[src/rtl/spi_pkg.sv]
// spi_pkg -- shared definitions for the parameterised SPI slave.
// Holds the FSM state encoding, the SPI mode encoding with a helper that
// maps CPOL/CPHA to the sample-edge polarity, and default sizing constants.
package spi_pkg;

  localparam int DEFAULT_DATA_W = 16;
  localparam int DEFAULT_CH_NUM = 32;

  typedef enum logic [1:0] {
    IDLE,
    LOAD,
    SHIFT
  } spi_state_e;

  // Mode number is {CPOL, CPHA}
  typedef enum logic [1:0] {
    MODE0 = 2'b00,
    MODE1 = 2'b01,
    MODE2 = 2'b10,
    MODE3 = 2'b11
  } spi_mode_e;

  function automatic spi_mode_e mode_of(input logic cpol, input logic cpha);
    return spi_mode_e'({cpol, cpha});
  endfunction

  // Data is sampled on the rising SCLK edge when CPOL == CPHA
  function automatic logic sample_on_rise(input spi_mode_e mode);
    return (mode == MODE0) || (mode == MODE3);
  endfunction

endpackage

[src/rtl/spi_sync_edge.sv]
// spi_sync_edge -- multi-stage synchroniser with rise/fall detection.
// Ports:
//   i_clk    : system clock
//   i_rst    : synchronous active-high reset, presets every stage to RESET_VAL
//   i_async  : asynchronous input
//   o_sync   : synchronised level
//   o_rise   : one-cycle pulse on a synchronised 0->1 transition
//   o_fall   : one-cycle pulse on a synchronised 1->0 transition
module spi_sync_edge #(
  parameter int   STAGES    = 2,
  parameter logic RESET_VAL = 1'b0
) (
  input  logic i_clk,
  input  logic i_rst,
  input  logic i_async,
  output logic o_sync,
  output logic o_rise,
  output logic o_fall
);

  logic [STAGES-1:0] sync_q, sync_d;
  logic              prev_q, prev_d;

  // Shift the raw input through the chain; prev holds the last settled level
  always_comb begin
    sync_d = {sync_q[STAGES-2:0], i_async};
    prev_d = sync_q[STAGES-1];
  end

  // Reset presets to the idle level so no spurious edge appears on reset
  always_ff @(posedge i_clk) begin
    if (i_rst) begin
      sync_q <= {STAGES{RESET_VAL}};
      prev_q <= RESET_VAL;
    end else begin
      sync_q <= sync_d;
      prev_q <= prev_d;
    end
  end

  assign o_sync = sync_q[STAGES-1];
  assign o_rise = o_sync & ~prev_q;
  assign o_fall = ~o_sync & prev_q;

endmodule

[src/rtl/spi_slave_param.sv]
// spi_slave_param -- parameterised SPI slave running entirely on i_clk.
// Ports:
//   i_clk, i_rst       : system clock, synchronous active-high reset
//   i_cs, i_sclk, i_mosi : asynchronous SPI inputs (cs active-low)
//   o_miso             : serial data out, MSB first, 0 while idle
//   data_in            : transmit word, captured at every word load
//   rec_data, rec_done : last received word and its one-cycle strobe
//   transmit_done      : strobe when a transmit word has been shifted out
//   channel_num        : index of the current word in the frame
//   frame_err          : strobe when chip select rises mid-word
// Build option: define SPI_SLAVE_ECHO_EN to transmit the previously
// received word instead of data_in (loopback test mode).
module spi_slave_param
  import spi_pkg::*;
#(
  parameter int DATA_W      = DEFAULT_DATA_W,
  parameter int CPOL        = 0,
  parameter int CPHA        = 0,
  parameter int SYNC_STAGES = 2,
  parameter int CH_NUM      = DEFAULT_CH_NUM
) (
  input  logic                      i_clk,
  input  logic                      i_rst,
  input  logic                      i_cs,
  input  logic                      i_sclk,
  input  logic                      i_mosi,
  output logic                      o_miso,
  input  logic [DATA_W-1:0]         data_in,
  output logic [DATA_W-1:0]         rec_data,
  output logic                      rec_done,
  output logic                      transmit_done,
  output logic [$clog2(CH_NUM)-1:0] channel_num,
  output logic                      frame_err
);

  localparam int   CH_W        = $clog2(CH_NUM);
  localparam int   CNT_W       = $clog2(DATA_W);
  localparam int   WARM_W      = $clog2(SYNC_STAGES + 2);
  localparam logic SAMPLE_RISE = sample_on_rise(mode_of(CPOL != 0, CPHA != 0));

  logic cs_s, cs_rise, cs_fall;
  logic sclk_lvl_unused, sclk_rise, sclk_fall;
  logic mosi_s, mosi_rise_unused, mosi_fall_unused;

  spi_sync_edge #(.STAGES(SYNC_STAGES), .RESET_VAL(1'b1)) u_sync_cs (
    .i_clk(i_clk), .i_rst(i_rst), .i_async(i_cs),
    .o_sync(cs_s), .o_rise(cs_rise), .o_fall(cs_fall)
  );

  spi_sync_edge #(.STAGES(SYNC_STAGES), .RESET_VAL(CPOL != 0)) u_sync_sclk (
    .i_clk(i_clk), .i_rst(i_rst), .i_async(i_sclk),
    .o_sync(sclk_lvl_unused), .o_rise(sclk_rise), .o_fall(sclk_fall)
  );

  spi_sync_edge #(.STAGES(SYNC_STAGES), .RESET_VAL(1'b0)) u_sync_mosi (
    .i_clk(i_clk), .i_rst(i_rst), .i_async(i_mosi),
    .o_sync(mosi_s), .o_rise(mosi_rise_unused), .o_fall(mosi_fall_unused)
  );

  logic sample_edge, shift_edge;
  assign sample_edge = SAMPLE_RISE ? sclk_rise : sclk_fall;
  assign shift_edge  = SAMPLE_RISE ? sclk_fall : sclk_rise;

  spi_state_e        state_q, state_d;
  logic [DATA_W-1:0] tx_q, tx_d, rx_q, rx_d, rec_data_q, rec_data_d;
  logic [CNT_W-1:0]  bit_cnt_q, bit_cnt_d;
  logic [CH_W-1:0]   ch_q, ch_d;
  logic [WARM_W-1:0] warm_q, warm_d;
  logic              armed_q, armed_d;
  logic              miso_q, miso_d, rec_done_q, rec_done_d;
  logic              tx_done_q, tx_done_d, frame_err_q, frame_err_d;
  logic [DATA_W-1:0] tx_src;
  logic              warm_done;

`ifdef SPI_SLAVE_ECHO_EN
  logic unused_data_in;
  assign unused_data_in = ^data_in;
  assign tx_src         = rec_data_q;
`else
  assign tx_src = data_in;
`endif

  // The synchronisers hold their preset idle level for a few cycles after
  // reset; a chip select that is already low must not look like a fresh
  // falling edge, so frames are only accepted once cs has been seen high.
  assign warm_done = (warm_q == WARM_W'(SYNC_STAGES + 1));

  // State register
  always_ff @(posedge i_clk) begin
    if (i_rst) state_q <= IDLE;
    else       state_q <= state_d;
  end

  // Next-state logic; chip select rising always wins over SCLK activity
  always_comb begin
    state_d = state_q;
    case (state_q)
      IDLE:    if (cs_fall && armed_q) state_d = LOAD;
      LOAD:    state_d = cs_rise ? IDLE : SHIFT;
      SHIFT:   if (cs_rise) state_d = IDLE;
      default: state_d = IDLE;
    endcase
  end

  // Datapath and output strobes. A shift edge that arrives before the first
  // sample of a word is ignored: for CPHA=1 that is the leading edge of the
  // word, for CPHA=0 it is the trailing edge after the previous word, and in
  // both cases the freshly loaded MSB must stay on o_miso. The word-end
  // reload happens the cycle after rec_done so data_in may react to it.
  always_comb begin
    tx_d        = tx_q;
    rx_d        = rx_q;
    rec_data_d  = rec_data_q;
    bit_cnt_d   = bit_cnt_q;
    ch_d        = ch_q;
    miso_d      = miso_q;
    rec_done_d  = 1'b0;
    tx_done_d   = 1'b0;
    frame_err_d = 1'b0;
    warm_d      = warm_done ? warm_q : warm_q + WARM_W'(1);
    armed_d     = armed_q | (warm_done & cs_s);
    case (state_q)
      IDLE: begin
        miso_d    = 1'b0;
        bit_cnt_d = '0;
        ch_d      = '0;
      end
      LOAD: begin
        if (cs_rise) begin
          miso_d = 1'b0;
          ch_d   = '0;
        end else begin
          tx_d      = tx_src;
          miso_d    = tx_src[DATA_W-1];
          rx_d      = '0;
          bit_cnt_d = '0;
        end
      end
      SHIFT: begin
        if (cs_rise) begin
          frame_err_d = (bit_cnt_q != '0);
          miso_d      = 1'b0;
          bit_cnt_d   = '0;
          ch_d        = '0;
        end else if (rec_done_q) begin
          tx_d   = tx_src;
          miso_d = tx_src[DATA_W-1];
          ch_d   = (ch_q == CH_W'(CH_NUM - 1)) ? '0 : ch_q + CH_W'(1);
        end else if (sample_edge) begin
          rx_d = {rx_q[DATA_W-2:0], mosi_s};
          if (bit_cnt_q == CNT_W'(DATA_W - 1)) begin
            rec_data_d = rx_d;
            rec_done_d = 1'b1;
            tx_done_d  = 1'b1;
            bit_cnt_d  = '0;
          end else begin
            bit_cnt_d = bit_cnt_q + CNT_W'(1);
          end
        end else if (shift_edge && (bit_cnt_q != '0)) begin
          tx_d   = {tx_q[DATA_W-2:0], 1'b0};
          miso_d = tx_q[DATA_W-2];
        end
      end
      default: begin
        miso_d = 1'b0;
      end
    endcase
  end

  // Datapath registers
  always_ff @(posedge i_clk) begin
    if (i_rst) begin
      tx_q        <= '0;
      rx_q        <= '0;
      rec_data_q  <= '0;
      bit_cnt_q   <= '0;
      ch_q        <= '0;
      warm_q      <= '0;
      armed_q     <= 1'b0;
      miso_q      <= 1'b0;
      rec_done_q  <= 1'b0;
      tx_done_q   <= 1'b0;
      frame_err_q <= 1'b0;
    end else begin
      tx_q        <= tx_d;
      rx_q        <= rx_d;
      rec_data_q  <= rec_data_d;
      bit_cnt_q   <= bit_cnt_d;
      ch_q        <= ch_d;
      warm_q      <= warm_d;
      armed_q     <= armed_d;
      miso_q      <= miso_d;
      rec_done_q  <= rec_done_d;
      tx_done_q   <= tx_done_d;
      frame_err_q <= frame_err_d;
    end
  end

  assign o_miso        = miso_q;
  assign rec_data      = rec_data_q;
  assign rec_done      = rec_done_q;
  assign transmit_done = tx_done_q;
  assign channel_num   = ch_q;
  assign frame_err     = frame_err_q;

endmodule
[config.mk]
export PLATFORM = ihp-sg13g2
export DESIGN_NAME = spi_slave_param
export DESIGN_NICKNAME = d
export VERILOG_FILES = /design/src/rtl/spi_pkg.sv /design/src/rtl/spi_sync_edge.sv /design/src/rtl/spi_slave_param.sv
export SDC_FILE = /design/constraint.sdc
export NUM_CORES = 1
export LEC_CHECK = 0
export ABC_AREA = 0
export BUFFER_PORTS_ARGS = -buffer_cell sg13g2_buf_2
export CAP_MARGIN = 20
export CORE_ASPECT_RATIO = 1.1
export CORE_UTILIZATION = 25
export DETAILED_ROUTE_END_ITERATION = 12
export PLACE_DENSITY = 0.43
export SYNTH_ARGS = -nofsm -noshare
export SYNTH_HDL_FRONTEND = slang
export SYNTH_SLANG_ARGS = --single-unit
[constraint.sdc]
create_clock -name i_clk -period 1.2 [get_ports i_clk]
set_input_delay 0.06 -clock i_clk [delete_from_list [all_inputs] [get_ports i_clk]]
set_output_delay 0.06 -clock i_clk [all_outputs]
set_load 0.1 [all_outputs]
==> results of run 1 <==
power groups by stage:
stage               combinational [mW]  clock (mW)  sequential, mW
global route                     0.163        3.16            3.22
CTS                              0.138        3.03            3.22
global placement                 0.127           0            3.25
detailed placement               0.127           0            3.25
floorplan                       0.0768           0            3.25
finish                           0.142        2.95            3.22
worst reg2reg max path, delay by kind of cell (launching register included):
family / cells / stage delay, ps
mux: 1 / 160
buf+inv: 4 / 360
flops: 1 / 200
compound gates: 1 / 90
simple gates: 2 / 190
per-stage QoR:
step / utilization / setup TNS, ps / instance area (um^2) / total power, mW
2_1_floorplan: - / 0 / 7160 / 3.32
3_3_place_gp: 0.304 / 0 / 7830 / 3.38
3_5_place_dp: 0.304 / -2.31 / 7830 / 3.38
4_1_cts: 0.340 / 0 / 8760 / 6.38
5_1_grt: 0.346 / -8.64 / 8930 / 6.54
6_report: 0.346 / 0 / 8930 / 6.31
logic make-up after synthesis:
| kind of cell | count (synthesis) |
|---|---|
| AND/OR/NAND/NOR | 141 |
| AO/OA/AOI/OAI | 90 |
| flip-flops | 71 |
| buffers and inverters | 45 |
| multiplexers | 30 |
| other | 1 |
registers in the layout (all words and copies together) (netlist names):
name / flops
u_sync_sclk.sync_q: 2
armed_q: 1
u_sync_sclk.prev_q: 1
frame_err: 1
channel_num: 5
u_sync_cs.sync_q: 2
transmit_done: 1
u_sync_mosi.sync_q: 2
rec_data: 16
rx_q: 15
tx_q: 15
bit_cnt_q: 4
u_sync_cs.prev_q: 1
o_miso: 1
state_q: 2
warm_q: 2
worst min-delay path by stage:
stage                                       endpoint       start  slack, ps  cells past startpoint
floorplan           u_sync_mosi.sync_q[0]$_SDFF_PP0_      i_mosi        150                      1
global placement    u_sync_mosi.sync_q[0]$_SDFF_PP0_      i_mosi        220                      2
detailed placement  u_sync_sclk.sync_q[0]$_SDFF_PP0_      i_sclk        220                      2
CTS                             tx_q[7]$_SDFFE_PP0P_  data_in[7]         40                      4
global route                    tx_q[8]$_SDFFE_PP0P_  data_in[8]         50                      4
finish                          tx_q[1]$_SDFFE_PP0P_  data_in[1]         60                      4
routing by layer:
metal   global-route usage  wire length [um]
Metal5                   0                 0
Metal3              0.0799              6070
Metal4                   0               204
Metal2               0.109              6640
cells in the final DEF, fill, tap and decap left out, drive strengths merged, types with 5 or more instances in the layout:
master       instances
o21ai               44
dlygate4sd3          5
nor4                 5
nor2                 7
nor3                 8
nand3b              15
nand2                7
tiehi               71
inv                 22
nor2b               38
buf                146
mux2                30
nand3               24
a21oi               41
and2                18
dfrbpq              71
area by class of cell:
type,instances,area (um^2)
clock buffers,23,793
clock inverters,9,49.0
fillers,1687,16900
inverters,13,70.8
multi-input cells,261,2780
flip-flops and latches,71,3480
tie cells,71,515
repair buffers,128,1240
timing repair:
item / in CTS / in global routing
endpoints found under the hold margin: 5 / 0
hold buffers: 5 / 0
pin swaps: 0 / 9
gates resized for setup: 0 / 14
setup buffers: 1 / 13
setup endpoints to repair: 1 / 45
==> metrics.txt, run 1 <==
status finished with violations; failing checks fanout limit; TritonCTS clock tree done; worst setup margin 71.3 ps; ANT cells 0; RePlAce Congestion 0.479; post-synthesis mux area share 0.0819; largest area contributor in the netlist dfrbpq_1; crit share post-route 0.941; Avg Inst Size Synth 17.6 um^2; Final Slew Violations 0; stages on the worst setup path 8; first-pass GRT wire length 20.4 mm; Final setup viols 0; Power Dens Cells 707 nW/um^2; Least-Margin Pin Slew 225 ps; synthesis-stage register bit count 71; area grow syn2layout 34.4%; top cells by area, synth dfrbpq_1, mux2_1, o21ai_1, a21oi_1, nor2b_1; synthesized cell area 6640 um^2; CTS Buffer Depth 2; layout cell share with drive strength beyond 1 0.168; crit path capture type register; dpl cells 525; Critical Path RT 1380 ps; cell internal pwr 5.34 mW; num ports 46; row cnt 44; maximum vdd drop 8790 uV; Reg power frac 0.510; cell family with most CP delay buffers and inverters; clk sink count 71; clock latency on the worst-skew pair 300 ps; Remaining Overflow, GRT 0; DRT iter0 DRCs 124; Fin Clk Skew 4.22 ps; Fin Hold WS 55.1 ps; initial antenna violation count 0; CP Class reg2reg; die area 39200 um^2; DP Wirelength 9.73 mm; WL final 12.9 mm; Net Sw Frac 0.153; Final #Nets 584; vias in the first global route 3246; Non-Filler Instances 576; Critical Path Max Stage Delay 200 ps; antenna-violating nets left 0; CP dominant cell by count buf_1; Critical Path Start Type register; core area 25800 um^2; Reg clk slew, reported paths 30 ps; critical path's slowest cell dfrbpq_2; Worst Setup SP transmit_done$_SDFF_PP0_; number of max-cap violations 0; CP bufs+invs 4; Starting Density 0.258; r2r startpoint transmit_done$_SDFF_PP0_; RSZ-0062 raised after global routing true; minimum clock period after layout 1130 ps; Synth Instances 378; synth cell count leaders dfrbpq_1, o21ai_1, a21oi_1, nor2b_1, mux2_1; count leader, synth dfrbpq_1; Comb power frac 0.023; Top FF cell, synth dfrbpq_1; HP Class in2reg; maximum clock rate 0.886 GHz; Slew Limit Headroom 0.910; share of the synthesized area in the top cell type 0.523; R2R Setup Slk 70 ps; Compound-Gate Fraction of Synth Area 0.127; CP endpoint rx_q[2]$_SDFFE_PP0P_; Die H 206 um; dpl ws -2.31 ps; Taps Inserted 0; switching power total 0.969 mW; die width 190 um; number of iterations in the first detailed-routing pass 4; post-synthesis simple-gate area fraction 0.208; max-fanout violation count 1; GR Util All Layers 0.0465; Cell variety after synth 30; final hold vios 0; PortBufs 45; TritonCTS Buffers 17; pin count of the biggest net entering global routing 17; Syn. warnings 1; Crit Reg-Reg Endpoint rx_q[2]$_SDFFE_PP0P_; drt drc 0; sequential share of the synthesized area 0.523; via count 3077; critical-path cell list nor2_2, buf_1, buf_1, nand3_1, a21oi_2, buf_8, buf_2, mux2_1; H-tree levels 4; XOR/XNOR Fraction of Synth Area 0; largest family of logic cells by synthesized area simple AND/OR/NAND/NOR gates; worst-path maximum fanout 8; Crit path arrival time 1310 ps; static leakage 1100 nW; DR WL/cell 22.4 um; Clk network pwr share 0.467; vias per std cell 5.34; Root Buffer buf_8; R2R depth 8
No activity file was read; power rests on OpenSTA's default activity.
==> run 2, diff against run 1 <==
--- a/config.mk
+++ b/config.mk
@@ -9,9 +9,11 @@
 export BUFFER_PORTS_ARGS = -buffer_cell sg13g2_buf_2
 export CAP_MARGIN = 20
 export CORE_ASPECT_RATIO = 1.1
-export CORE_UTILIZATION = 25
+export CORE_UTILIZATION = 40
 export DETAILED_ROUTE_END_ITERATION = 12
-export PLACE_DENSITY = 0.43
+export PLACE_DENSITY = 0.63
+export RECOVER_POWER = 100
+export SKIP_CTS_REPAIR_TIMING = 1
 export SYNTH_ARGS = -nofsm -noshare
 export SYNTH_HDL_FRONTEND = slang
 export SYNTH_SLANG_ARGS = --single-unit
==> metrics.txt, run 2 (synthesis gave the netlist of run 1 again) <==
status finished with violations; failing checks fanout limit; die area 26900 um^2; first-pass GRT wire length 18.6 mm; die width 158 um; Setup TNS Final 0 ps; Starting Density 0.410; hold path depth 4; Fillers 965; Final setup viols 0; layout cell share with drive strength beyond 1 0.113; Final Util 0.509; antenna-violating nets left 0; multi-input combinational cell area 2770 um^2; drt drc 0; maximum clock rate 0.893 GHz; DP Wirelength 8.84 mm; Sequential Area 3480 um^2; Taps Inserted 0; RSZ-0062 raised after global routing false; Power, Total 5.05 mW; number of iterations in the first detailed-routing pass 4; Final Slew Violations 0; worst-path maximum fanout 8; vias in the first global route 3097; DRT iter0 DRCs 174; Crit path arrival time 1330 ps; Fin Hold WS 23.3 ps; most frequent cells in the layout tiehi, dfrbpq_1, buf_1; critical-path cell list or4_1, a221oi_1, nor3_2, buf_2, mux2_1; Critical Path Max Stage Delay 240 ps; TritonCTS Buffers 17; static leakage 529 nW; crit share post-route 0.933; GR Util All Layers 0.0608; crit path capture type register; worst hold endpoint tx_q[4]$_SDFFE_PP0P_; r2r startpoint bit_cnt_q[0]$_SDFFE_PP0P_; Crit Reg-Reg Endpoint tx_q[12]$_SDFFE_PP0P_; dpl cells 515; ANT cells 0; max-fanout violation count 1; area grow syn2layout 24.1%; CTS Buffer Depth 2; pin count of the biggest net entering global routing 17; max reg flops 16; Power Dens Cells 613 nW/um^2; H-tree levels 4; vias per std cell 5.41; R2R Setup Slk 80 ps; Non-Filler Instances 550; RePlAce Congestion 0.474; R2R depth 5; Final #Nets 564; minimum clock period after layout 1120 ps; Critical Path Start Type register; Reg clk slew, reported paths 30 ps; critical path's slowest cell or4_1; TritonCTS clock tree done; Slew Limit Headroom 0.828; PortBufs 45; DR WL/cell 21.2 um; WL final 11.7 mm; Least-Margin Pin Slew 431 ps; Remaining Overflow, GRT 0; clock latency on the worst-skew pair 330 ps; Root Buffer buf_4; HP Class in2reg; num ports 46; commonest non-fill, non-tap cell in the layout tiehi; HP Start data_in[4]; final hold vios 0; core area 16200 um^2; initial antenna violation count 0; via count 2977; Die H 170 um; row cnt 35; CP Class reg2reg; maximum vdd drop 12600 uV; Critical Path RT 1410 ps; number of max-cap violations 0; Fin Clk Skew 5.39 ps; clk sink count 71
## run 2: cell types whose count changed in the layout (fill, tap and decap cells not counted), sizes merged
| cell | before | now |
|---|---|---|
| dlygate4sd3 | 5 | 7 |
| buf | 146 | 118 |
## run 2: final cells by class
| type | instances | share of cell area |
|---|---|---|
| sequential | 71 | 0.422 |
| clock buffer | 17 | 0.0475 |
| inverter | 13 | 0.00858 |
| timing repair buffer | 108 | 0.117 |
| clock inverter | 9 | 0.00594 |
| multi-input combinational | 261 | 0.336 |
| tie | 71 | 0.0625 |
## run 2: how the worst max path moves through the flow
| stage | startpoint | endpoint | slack [ps] | cells after the start |
|---|---|---|---|---|
| detailed placement | transmit_done$_SDFF_PP0_ | rec_data[13]$_SDFFE_PP0P_ | 10 | 6 |
| finish | bit_cnt_q[0]$_SDFFE_PP0P_ | tx_q[12]$_SDFFE_PP0P_ | 80 | 5 |
| global route | state_q[0]$_SDFFE_PP0P_ | rec_data[14]$_SDFFE_PP0P_ | 0.4 | 5 |
| floorplan | transmit_done$_SDFF_PP0_ | tx_q[10]$_SDFFE_PP0P_ | 9 | 5 |
| CTS | transmit_done$_SDFF_PP0_ | rec_data[13]$_SDFFE_PP0P_ | 5 | 6 |
| global placement | transmit_done$_SDFF_PP0_ | rec_data[6]$_SDFFE_PP0P_ | -10 | 5 |
## run 2: through the flow
stage                     setup slack, ps  instance area, um^2
final                                79.8                 8240
after floorplan                      9.01                 7160
after CTS                            5.18                 8150
after global placement              -11.0                 7710
after global routing                0.380                 8240
after detailed placement             10.2                 7710
## run 2: where the power goes
part	internal (mW)	switching [mW]	total [mW]
clock network	1.03	0.670	1.70
logic	0.0568	0.0829	0.140
registers	3.21	0.00685	3.22
total	4.29	0.760	5.05
## run 2: layer usage
layer,global-route usage,wire length (um)
Metal5,0,0
Metal2,0.148,6210
Metal3,0.0992,5350
Metal4,0.000501,121
## run 2: critical path: cells and delay by family (launching register included)
family / cells / cell delay [ps]
mux: 1 / 160
flops: 1 / 210
simple gates: 2 / 310
buf+inv: 1 / 140
compound gates: 1 / 180
